==> src/rtl/chip_link_tx_arb.sv <==
// Link transmit scheduler: round-robin packet grant, MSW-first serialisation onto a
// four-phase valid/ready link with even parity and bounded per-word retransmission.
module chip_link_tx_arb #(
  parameter int FW             = 59,
  parameter int CONNECT        = 2,
  parameter int CHIPDATA_WIDTH = 16,
  parameter int NREQ           = 4,
  parameter int MAX_RETRY      = 3,
  localparam int PW   = FW + $clog2(CONNECT),
  localparam int CW   = CHIPDATA_WIDTH,
  localparam int NW   = (PW + CW - 1) / CW,
  localparam int PTRW = (NREQ > 1) ? $clog2(NREQ) : 1,
  localparam int WIW  = (NW > 1) ? $clog2(NW) : 1,
  localparam int RW   = (MAX_RETRY > 0) ? $clog2(MAX_RETRY + 1) : 1
) (
  input  logic                 clk,
  input  logic                 rst_n,
  input  logic [NREQ-1:0]      req_valid,
  input  logic [NREQ*PW-1:0]   req_data,
  output logic [NREQ-1:0]      req_ready,
  output logic [CW-1:0]        send_data_out,
  output logic                 send_data_valid,
  output logic                 send_data_par,
  input  logic                 send_data_ready,
  input  logic                 send_data_err,
  output logic                 busy,
  output logic                 link_fault
);

  // state   | meaning
  // IDLE    | no packet in flight; arbitrate and capture a packet
  // LOAD    | present word[word_idx] with parity, raise valid
  // DRIVE   | hold word until far side acknowledges; classify err
  // RELEASE | wait for ack to drop; resend, drop, advance or finish
  typedef enum logic [1:0] {IDLE, LOAD, DRIVE, RELEASE} state_e;

  state_e              state_q, state_d;
  logic [PTRW-1:0]     rr_ptr_q, rr_ptr_d, grant_q, grant_d;
  logic [NW*CW-1:0]    pkt_q, pkt_d;
  logic [WIW-1:0]      widx_q, widx_d;
  logic [RW-1:0]       retry_q, retry_d;
  logic                resend_q, resend_d, drop_q, drop_d;
  logic [CW-1:0]       out_q, out_d;
  logic                valid_q, valid_d, par_q, par_d, fault_q, fault_d;
  logic [NREQ-1:0]     rdy_q, rdy_d;

  logic                found;
  logic [PTRW-1:0]     pick;
  logic [PTRW:0]       cand;
  logic [CW-1:0]       cur_word;

  // First requester at or after rr_ptr, wrapping.
  always_comb begin
    found = 1'b0;
    pick  = '0;
    cand  = '0;
    for (int k = 0; k < NREQ; k++) begin
      cand = {1'b0, rr_ptr_q} + (PTRW+1)'(k);
      if (cand >= (PTRW+1)'(NREQ)) cand = cand - (PTRW+1)'(NREQ);
      if (!found && req_valid[cand[PTRW-1:0]]) begin
        found = 1'b1;
        pick  = cand[PTRW-1:0];
      end
    end
  end

  assign cur_word = pkt_q[(NW - 1 - int'(widx_q)) * CW +: CW];

  always_comb begin
    state_d  = state_q;
    rr_ptr_d = rr_ptr_q;
    grant_d  = grant_q;
    pkt_d    = pkt_q;
    widx_d   = widx_q;
    retry_d  = retry_q;
    resend_d = resend_q;
    drop_d   = drop_q;
    out_d    = out_q;
    valid_d  = valid_q;
    par_d    = par_q;
    rdy_d    = '0;
    fault_d  = 1'b0;
    case (state_q)
      IDLE: begin
        if (found) begin
          grant_d     = pick;
          pkt_d       = (NW*CW)'(req_data[int'(pick) * PW +: PW]);
          rdy_d[pick] = 1'b1;
          widx_d      = '0;
          retry_d     = '0;
          resend_d    = 1'b0;
          drop_d      = 1'b0;
          state_d     = LOAD;
        end
      end
      LOAD: begin
        out_d   = cur_word;
        par_d   = ^cur_word;
        valid_d = 1'b1;
        state_d = DRIVE;
      end
      DRIVE: begin
        if (send_data_ready) begin
          valid_d = 1'b0;
          if (send_data_err) begin
            if (retry_q < RW'(MAX_RETRY)) begin
              retry_d  = retry_q + 1'b1;
              resend_d = 1'b1;
            end else begin
              drop_d = 1'b1;
            end
          end
          state_d = RELEASE;
        end
      end
      RELEASE: begin
        if (!send_data_ready) begin
          if (resend_q) begin
            resend_d = 1'b0;
            state_d  = LOAD;
          end else if (!drop_q && widx_q < WIW'(NW - 1)) begin
            widx_d  = widx_q + 1'b1;
            retry_d = '0;
            state_d = LOAD;
          end else begin
            fault_d  = drop_q;
            drop_d   = 1'b0;
            rr_ptr_d = (grant_q == PTRW'(NREQ - 1)) ? '0 : grant_q + 1'b1;
            state_d  = IDLE;
          end
        end
      end
      default: state_d = IDLE;
    endcase
  end

  always_ff @(posedge clk or negedge rst_n) begin
    if (!rst_n) begin
      state_q  <= IDLE;
      rr_ptr_q <= '0;
      grant_q  <= '0;
      pkt_q    <= '0;
      widx_q   <= '0;
      retry_q  <= '0;
      resend_q <= 1'b0;
      drop_q   <= 1'b0;
      out_q    <= '0;
      valid_q  <= 1'b0;
      par_q    <= 1'b0;
      rdy_q    <= '0;
      fault_q  <= 1'b0;
    end else begin
      state_q  <= state_d;
      rr_ptr_q <= rr_ptr_d;
      grant_q  <= grant_d;
      pkt_q    <= pkt_d;
      widx_q   <= widx_d;
      retry_q  <= retry_d;
      resend_q <= resend_d;
      drop_q   <= drop_d;
      out_q    <= out_d;
      valid_q  <= valid_d;
      par_q    <= par_d;
      rdy_q    <= rdy_d;
      fault_q  <= fault_d;
    end
  end

  assign req_ready       = rdy_q;
  assign send_data_out   = out_q;
  assign send_data_valid = valid_q;
  assign send_data_par   = par_q;
  assign link_fault      = fault_q;
  assign busy            = (state_q != IDLE);

endmodule

==> config.mk <==
export PLATFORM = asap7
export DESIGN_NAME = chip_link_tx_arb
export DESIGN_NICKNAME = d
export VERILOG_FILES = /design/src/rtl/chip_link_tx_arb.sv
export SDC_FILE = /design/constraint.sdc
export NUM_CORES = 1
export LEC_CHECK = 0
export BUFFER_PORTS_ARGS = -buffer_cell BUFx2_ASAP7_75t_R
export CORE_ASPECT_RATIO = 1.4
export CORE_UTILIZATION = 48
export CORNER = WC
export DETAILED_ROUTE_END_ITERATION = 7
export HOLD_SLACK_MARGIN = 6.0
export PLACE_DENSITY = 0.84
export SYNTH_ARGS = -nofsm -noshare
export SYNTH_HDL_FRONTEND = slang
export SYNTH_SLANG_ARGS = --single-unit
==> constraint.sdc <==
# times in ps, capacitances in fF
create_clock -name clk -period 460 [get_ports clk]
set_clock_uncertainty 10 [all_clocks]
set_input_delay 69 -clock clk [delete_from_list [all_inputs] [get_ports clk]]
set_output_delay 69 -clock clk [all_outputs]
set_load 5 [all_outputs]
==> metrics, run 1 <==
status finished with violations; failing checks negative setup slack; drt pass-1 iters 4; WS Path Type register to register; Die Span Y 20.0 um; synthesized area per cell 0.150 um2; first-pass GRT wire length 4.90 mm; Slew Limit Fails 0; Area contributors post-synth DFFASRHQNx1 (32%), AO211x2 (9.3%), NAND2x1 (7.8%); GPL Wtd Cong 0.596; Final Hold Fails 0; leading area contributor after synthesis DFFASRHQNx1; post-synthesis cell type count 34; Peak VDD IR 3.75 mV; Root Buffer BUFx4; Setup WS pre-CTS -68.5 ps; Clk Latency, worst-skew pair 100 ps; total CTS buffers 9; Arrival @ worst endpoint 618 ps; DR DRC count 0; top_reg_cell synth DFFASRHQNx1; # diodes 0; largest net degree at the start of global routing 47; Leakage Power 1.63 uW; antenna-violating nets left 0; RSZ-0062 raised after global routing true; DP Wirelength 2.44 mm; Max Cap Viol 0; WL/cell 2.31 um; Final min period 533 ps; Initial Util 0.486; Total Wirelength 3.23 mm; row count 66; placed cells 1300; number of fill cells 1007; clock transition at the registers of the reported paths 49 ps; Fmax 1880 MHz; count leader, synth NAND2x1; Final TNS setup -1615 ps; vias in the first global route 9741; ratio of cells with drive above 1 in the final layout 0.573; Final period util 1.16; Overflow after GRT 0; Worst setup SP type register; CTS Sinks 95; num ports 272; Synth top cells by count NAND2x1 (99), DFFASRHQNx1 (95), AO21x1 (74); CP required 545 ps; synth warn 1; final setup vio count 62; area delta synth->final 41.0%; Cells after Synth 740; Core Area 228 um2; slew margin rel. 0.505; register bit total from synthesis 95; setup ws final -72.7 ps; CTS tree done; H-tree level count 3; deepest clock path buffer count 2; final non-filler cell total 1398; Die X 14.8 um; final net count 1509; Initial DRC Count 217; via count 10000; HP Class input port to register; I/O Buffers 271; sequential cell area fraction in the yosys report 0.325; crit path max fanout 19; Worst Max-Slew Pin Slew 158 ps; power per cell area 11700 nW/um2; die area 297 um2; Util after Layout 0.685; via-per-instance ratio 7.16; crit end category register; Synth async-reset ratio 1.00; Post-Syn Area 111 um2; top cell type's share of synthesized area 0.325; global-route usage over all layers 0.128
through the flow:
stage / instance area [um2] / total power, uW / hold WS [ps]
6_report: 156 / 1830 / 9.64
5_1_grt: 156 / 1880 / 6.20
4_1_cts: 155 / 1800 / 7.85
3_5_place_dp: 145 / 1620 / 75.6
3_3_place_gp: 145 / 1600 / 75.9
2_1_floorplan: 117 / 1380 / 30.8
where the power goes:
group | total (uW) | switching (uW) | internal (uW)
Sequential | 427 | 87.2 | 339
Combinational | 1290 | 606 | 681
Clock | 111 | 74.2 | 37.0
layout make-up:
type                            count  area (um2)  area share
Sequential cell                    95        36.0       0.230
Clock inverter                      7        1.01     0.00644
Clock buffer                        9       0.919     0.00588
Timing Repair Buffer              484        39.7       0.254
Tap cell                          132        3.85      0.0246
Tie cell                           95        4.16      0.0266
Inverter                           41        2.00      0.0128
Multi-Input combinational cell    535        68.6       0.439
cell usage in the layout, fill, tap and decap left out, types with 2 or more instances in the layout:
master and count:
BUFx2 421, NAND2x1 99, DFFASRHQNx1 95, TIEHIx1 95, AO21x1 74, OA21x2 52, AO211x2 44, INVx1 38
AOI221x1 33, AND2x4 33, AO222x2 33, AOI22x1 29, AND2x2 29, BUFx6f 29, AOI211x1 28, OA211x2 21
OR3x1 17, BUFx3 16, BUFx4 12, AND3x1 8, AOI21x1 8, NOR2x1 8, BUFx12f 8, OR2x2 3
NAND3x1 3, AO221x1 3, INVx5 3, BUFx4f 3, INVx2 2, OA22x2 2, NOR2x2 2, BUFx10 2
BUFx5 2
routing by layer:
metal,wire [um],share of wire,GRT usage
M7,0,0,0
M6,0,0,0
M5,266,0.082,0.0682
M4,361,0.11,0.0400
M3,1670,0.52,0.273
M2,926,0.29,0.242
registers in the layout (all words and copies together), names as in the netlist:
| signal | cells |
|---|---|
| req_ready | 4 |
| drop_q | 1 |
| state_q | 2 |
| link_fault | 1 |
| send_data_par | 1 |
| retry_q | 2 |
| send_data_out | 16 |
| grant_q | 2 |
| pkt_q | 60 |
| widx_q | 2 |
| rr_ptr_q | 2 |
| resend_q | 1 |
| send_data_valid | 1 |
what timing repair did:
| action | CTS | global route |
|---|---|---|
| endpoints found under the hold margin | 73 | 3 |
| resized for setup | 65 | 8 |
| gates cloned | 9 | 2 |
| setup buffers | 6 | 1 |
| pin swaps | 39 | 49 |
| setup endpoints to repair | 59 | 62 |
| hold buffers | 61 | 4 |
worst max-delay path, cell delays in order, from the launching register on:
cell         delay [ps]
DFFASRHQNx1         101
BUFx6f               45
BUFx12f              35
AND2x2               37
AO211x2              43
OA211x2              64
OA211x2              51
AO211x2              42
OA211x2              59
OA31x2               37
final timing paths:
kind                                   start  cells past startpoint                end  slack (ps)
setup / recovery                   widx_q[0]                      9      send_data_par         -73
hold / removal                 req_data[156]                      4          pkt_q[36]          10
setup reg to reg                   widx_q[0]                      9      send_data_par         -73
hold reg to reg            send_data_out[15]                      1  send_data_out[15]          73
max in group asynchronous              rst_n                      4          pkt_q[46]         268
min in group asynchronous              rst_n                      3          pkt_q[19]          21
cell families after synthesis:
logic type,after synthesis,synth area share
other cells,1,0.000395
flops,95,0.325
simple gates,203,0.165
compound gates,331,0.437
xor+xnor,1,0.00145
buf+inv,109,0.0722
Note: power is estimated with default switching activity, not from simulation.
==> inputs of run 2 (changes only) <==
- CORE_UTILIZATION: 48 -> 45
- PLACE_DENSITY: 0.84 -> 0.8
==> run 2 against run 1 <==
  * The flow still finishes with violations (negative setup slack)
  * Critical path type unchanged
  * Non-clock buffer count up 2
  * Sequential share of layout area down 0.28 points
  * Critical path depth unchanged
  * Final cell count up 0.57%
  * Global-route usage down 0.48 points
  * Setup slack worse by 4.0 ps
  * Routed wire length up 0.43%
  * Maximum frequency down 0.75%
  * Clock power about the same
  * Sequential cell count unchanged
  * Power up 1.8%
==> metrics, run 2 (synthesized netlist as in run 1, its figures left out) <==
global-route usage over all layers 0.123 (was 0.128); final non-filler cell total 1406 (was 1398); Total Wirelength 3.24 mm (was 3.23 mm); via count 10100 (was 10000); Leakage Power 1.68 uW (was 1.63 uW); Biggest register pkt_q (unchanged); Core Area 243 um2 (was 228 um2); status finished with violations (unchanged); CTS tree done (unchanged); area delta synth->final 42.7% (was 41.0%); final setup vio count 62 (unchanged); Peak VDD IR 3.99 mV (was 3.75 mV); commonest non-fill, non-tap cell in the layout BUFx2 (unchanged); GPL Wtd Cong 0.583 (was 0.596); total CTS buffers 9 (unchanged); final net count 1514 (was 1509); DP Wirelength 2.45 mm (was 2.44 mm); Initial DRC Count 207 (was 217); max reg flops 60 (unchanged); Initial Util 0.456 (was 0.486); Root Buffer BUFx4 (unchanged); Final Power 1860 uW (was 1830 uW); Final TNS setup -1607 ps (was -1615 ps); crit path from widx_q[0] (unchanged); CP Depth 9 (unchanged); die area 314 um2 (was 297 um2); placed cells 1299 (was 1300); crit path to send_data_par (unchanged); Top delay family on crit path compound AO/OA/AOI/OAI gates (unchanged); first-pass GRT wire length 4.93 mm (was 4.90 mm); CP required 544 ps (was 545 ps); number of fill cells 1081 (was 1007); Worst R2R Path Depth 9 (unchanged); WL/cell 2.31 um (about the same); DR DRC count 0 (unchanged); via-per-instance ratio 7.15 (was 7.16); vias in the first global route 9726 (was 9741); deepest clock path buffer count 2 (unchanged); RSZ-0062 raised after global routing true (unchanged); H-tree level count 3 (unchanged); Final period util 1.17 (was 1.16); Slew Limit Fails 0 (unchanged); power per cell area 11800 nW/um2 (was 11700 nW/um2); Final min period 537 ps (was 533 ps); Die Span Y 20.6 um (was 20.0 um); failing checks negative setup slack (unchanged); biggest cell delay along the critical path 106 ps (was 101 ps); Die X 15.3 um (was 14.8 um); row count 68 (was 66); worst reg2reg endpoint send_data_par (unchanged); commonest cells after routing, fill and taps aside BUFx2 (412), DFFASRHQNx1 (95), TIEHIx1 (95), NAND2x1 (91), AO21x1 (74) (was BUFx2 (421), NAND2x1 (99), DFFASRHQNx1 (95), TIEHIx1 (95), AO21x1 (74)); Util after Layout 0.651 (was 0.685); crit end category register (unchanged); drt pass-1 iters 4 (unchanged); slew margin rel. 0.494 (was 0.505); HP Class input port to register (unchanged); reg-to-reg setup timing slack -77 ps (was -73 ps); Arrival @ worst endpoint 620 ps (was 618 ps); I/O Buffers 271 (unchanged); ratio of cells with drive above 1 in the final layout 0.580 (was 0.573); CTS Sinks 95 (unchanged); CP bufs+invs 3 (was 2); Reg-to-Reg Start widx_q[0] (unchanged); num ports 272 (unchanged); Clk Latency, worst-skew pair 97 ps (was 100 ps); area of the multi-input gates 68.7 um2 (was 68.6 um2); setup ws final -76.7 ps (was -72.7 ps); Overflow after GRT 0 (unchanged); largest net degree at the start of global routing 39 (was 47); Fmax 1860 MHz (was 1880 MHz); Max Cap Viol 0 (unchanged); most used cell, CP OA211x2 (unchanged); Worst Max-Slew Pin Slew 162 ps (was 158 ps); Crit-path slowest cell DFFASRHQNx1 (unchanged); Final Hold Fails 0 (unchanged); crit path max fanout 8 (was 19); Reg area 36.0 um2 (unchanged); antenna-violating nets left 0 (unchanged); crit path cell chain BUFx10, BUFx4f, INVx6, AOI211x1, OA211x2, OA211x2, AO211x2, OA211x2, OA31x2 (was BUFx6f, BUFx12f, AND2x2, AO211x2, OA211x2, OA211x2, AO211x2, OA211x2, OA31x2); Worst setup SP type register (unchanged); # diodes 0 (unchanged); clock transition at the registers of the reported paths 44 ps (was 49 ps); WS Path Type register to register (unchanged)
==> run 2: power breakdown <==
group	leakage (uW)	internal [uW]	total (uW)	switching, uW
logic	1.41	709	1320	614
registers	0.243	339	427	87.1
clock network	0.0281	44.2	109	64.4
total	1.68	1090	1860	766
==> run 2: per-layer routing <==
layer  track usage  up-vias  routed length (um)
M1               -     3729                   -
M4          0.0336      215                 353
M3           0.261      791                1650
M2           0.239     5321                 949
M7               0        -                   0
M5          0.0658        2                 284
M6               0        0                   0
==> run 2: area by class of cell <==
| cell class | instances | share of cell area |
|---|---|---|
| Clock inverter | 4 | 0.00221 |
| Timing Repair Buffer | 486 | 0.261 |
| Clock buffer | 11 | 0.00820 |
| Multi-Input combinational cell | 535 | 0.435 |
| Tie cell | 95 | 0.0263 |
| Timing Repair inverter | 3 | 0.00203 |
| Tap cell | 136 | 0.0251 |
| Inverter | 41 | 0.0126 |
| Sequential cell | 95 | 0.228 |
==> run 2: what timing repair did <==
| action | CTS | global route |
|---|---|---|
| gates cloned | 13 | 3 |
| setup buffers | 14 | 5 |
| hold buffers | 60 | 0 |
| endpoints found under the hold margin | 68 | 0 |
| setup endpoints to repair | 58 | 63 |
| gates resized for setup | 76 | 25 |
| pin swaps | 48 | 30 |
==> run 2: worst min-delay path by stage <==
stage	startpoint	end	slack, ps	depth (start not counted)
CTS	send_data_ready	send_data_valid	10	3
global placement	pkt_q[18]	pkt_q[18]	73	1
finish	send_data_ready	send_data_valid	13	3
floorplan	rst_n	drop_q	31	0
global route	send_data_ready	send_data_valid	8	3
detailed placement	pkt_q[18]	pkt_q[18]	74	1
==> run 2: stage by stage <==
stage	hold WS [ps]	cell area (um2)	setup slack (ps)
floorplan	30.8	117	-46.2
global placement	73.4	145	-70.1
detailed placement	73.8	145	-74.5
CTS	10.4	156	-71.5
global route	8.18	158	-83.1
finish	13.5	158	-76.7
==> run 2: worst register-to-register path: cells and delay by family, from the launching register on <==
family	cells	stage delay, ps
compound gates	6	302
buf+inv	3	117
flops	1	106
==> inputs of run 3 (changes only) <==
- PLACE_DENSITY: 0.8 -> 0.77
- RECOVER_POWER: default -> 50
- clock period: 460 -> 650 ps (I/O delays scaled with it)
==> run 3 against run 2 <==
  * Sequential share of layout area grew 3.6 points
  * Routed wire length shrank 14%
  * Register-to-register slack gained 94 ps
  * The flow finishes with violations (max-slew violations)
  * Via count shrank 12%
  * Utilization shrank 8.9 points
  * Global-route usage shrank 1.5 points
  * Maximum frequency shrank 15%
  * Power shrank 40%
  * Worst hold slack gained 1.7 ps
  * Final cell count shrank 14%
  * Die area is the same
  * Final area shrank 14%
==> metrics, run 3 (synthesized netlist as in run 1, its figures left out) <==
Initial DRC Count 262 (was 207); CTS Sinks 95 (unchanged); total CTS buffers 9 (unchanged); Overflow after GRT 0 (unchanged); RSZ-0062 raised after global routing false (was true); switching share of total power 0.437 (was 0.412); ratio of cells with drive above 1 in the final layout 0.495 (was 0.580); status finished with violations (unchanged); Comb power frac 0.654 (was 0.712); final instance area 137 um2 (was 158 um2); clock transition at the registers of the reported paths 46 ps (was 44 ps); drt pass-1 iters 4 (unchanged); row count 68 (unchanged); Final Hold Fails 0 (unchanged); Max Cap Viol 0 (unchanged); M4 wire len 299 um (was 353 um); Total Wirelength 2.80 mm (was 3.24 mm); commonest cells after routing, fill and taps aside BUFx2 (284), NAND2x1 (99), DFFASRHQNx1 (95), TIEHIx1 (95), AO21x1 (74) (was BUFx2 (412), DFFASRHQNx1 (95), TIEHIx1 (95), NAND2x1 (91), AO21x1 (74)); crit path max fanout 53 (was 8); die area 314 um2 (unchanged); post_cts resized 0 (was 76); max reg flops 60 (unchanged); Root Buffer BUFx4 (unchanged); Final TNS setup 0 ps (was -1607 ps); failing checks max-slew violations (was negative setup slack); Hold WS 15.2 ps (was 13.5 ps); area delta synth->final 23.3% (was 42.7%); Worst setup SP type register (unchanged); Leakage Power 1.24 uW (was 1.68 uW); Clk Latency, worst-skew pair 99 ps (was 97 ps); Die X 15.3 um (unchanged); slew margin rel. -0.168 (was 0.494); HP Class input port to register (unchanged); Peak VDD IR 2.98 mV (was 3.99 mV); clock network power share 0.067 (was 0.058); Biggest register pkt_q (unchanged); commonest non-fill, non-tap cell in the layout BUFx2 (unchanged); I/O Buffers 271 (unchanged); largest net degree at the start of global routing 59 (was 39); Seq pwr share 0.279 (was 0.229); DP Wirelength 2.29 mm (was 2.45 mm); antenna-violating nets left 0 (unchanged); global-route usage over all layers 0.108 (was 0.123); Initial Util 0.456 (unchanged); post-CTS setup buffer count 0 (was 14); hold buffer count at CTS 0 (was 60); DR DRC count 0 (unchanged); crit end category register (unchanged); Arrival @ worst endpoint 693 ps (was 620 ps); first-pass GRT wire length 4.30 mm (was 4.93 mm); power per cell area 8210 nW/um2 (was 11800 nW/um2); final net count 1320 (was 1514); Fmax 1580 MHz (was 1860 MHz); GPL Wtd Cong 0.577 (was 0.583); CP required 710 ps (was 544 ps); CTS tree done (unchanged); Final period util 0.974 (was 1.17); Slew Limit Fails 57 (was 0); Internal 631 uW (was 1090 uW); Core Area 243 um2 (unchanged); M2 wire length 909 um (was 949 um); WL/cell 2.31 um (about the same); Final min period 633 ps (was 537 ps); Die Span Y 20.6 um (unchanged); switching pwr 490 uW (was 766 uW); placed instance area 135 um2 (was 145 um2); deepest clock path buffer count 2 (unchanged); via-per-instance ratio 7.33 (was 7.15); num ports 272 (unchanged); vias in the first global route 8585 (was 9726); Worst Max-Slew Pin Slew 374 ps (was 162 ps); H-tree level count 3 (unchanged); # diodes 0 (unchanged); WS Path Type register to register (unchanged); WL M3 1.35 mm (was 1.65 mm); via count 8888 (was 10100); final setup vio count 0 (was 62)
## run 3: critical path: stages (launching register included)
cell,delay (ps)
DFFASRHQNx1,166
INVx8,82
AOI211x1,87
OA211x2,76
OA211x2,52
AO211x2,39
AOI211x1,26
OA31x2,46
## run 3: power by group through the flow
| stage | Combinational (uW) | Clock, uW | Sequential [uW] |
|---|---|---|---|
| 6_report | 733 | 75.0 | 313 |
| 3_5_place_dp | 732 | 0 | 316 |
| 2_1_floorplan | 662 | 0 | 291 |
| 5_1_grt | 768 | 80.4 | 316 |
| 4_1_cts | 734 | 75.5 | 312 |
| 3_3_place_gp | 724 | 0 | 316 |
## run 3: metrics by stage
stage / utilization / total power [uW] / setup WS (ps) / instances
after floorplan: - / 953 / 141 / 834
after global placement: 0.555 / 1040 / 55.3 / 1197
after detailed placement: 0.555 / 1050 / 40.8 / 1197
after CTS: 0.563 / 1120 / 35.1 / 1213
after global routing: 0.563 / 1160 / 8.39 / 1213
final: 0.563 / 1120 / 16.9 / 1213
## run 3: area by class of cell
type	instances	area, um2
multi-input cells	535	66.8
fillers	1249	106
tie cells	95	4.16
clock buffers	10	1.09
flip-flops and latches	95	36.0
inverters	41	1.91
well taps	136	3.97
repair buffers	295	22.0
clock inverters	6	0.729
## run 3: routing by layer
layer,up-vias,track usage,share of wire
M1,3342,-,-
M2,4766,0.223,0.32
M3,610,0.211,0.48
M4,170,0.0353,0.11
M5,0,0.0608,0.084
M6,0,0,0
M7,-,0,0
## run 3: worst paths after layout
kind | from | to | slack [ps] | depth (start not counted)
max | widx_q[0] | send_data_par | 17 | 7
min | send_data_ready | send_data_valid | 15 | 2
max reg2reg | widx_q[0] | send_data_par | 17 | 7
min reg2reg | pkt_q[19] | pkt_q[19] | 74 | 1
max in group asynchronous | rst_n | pkt_q[24] | 289 | 2
min in group asynchronous | rst_n | req_ready[2] | 65 | 1
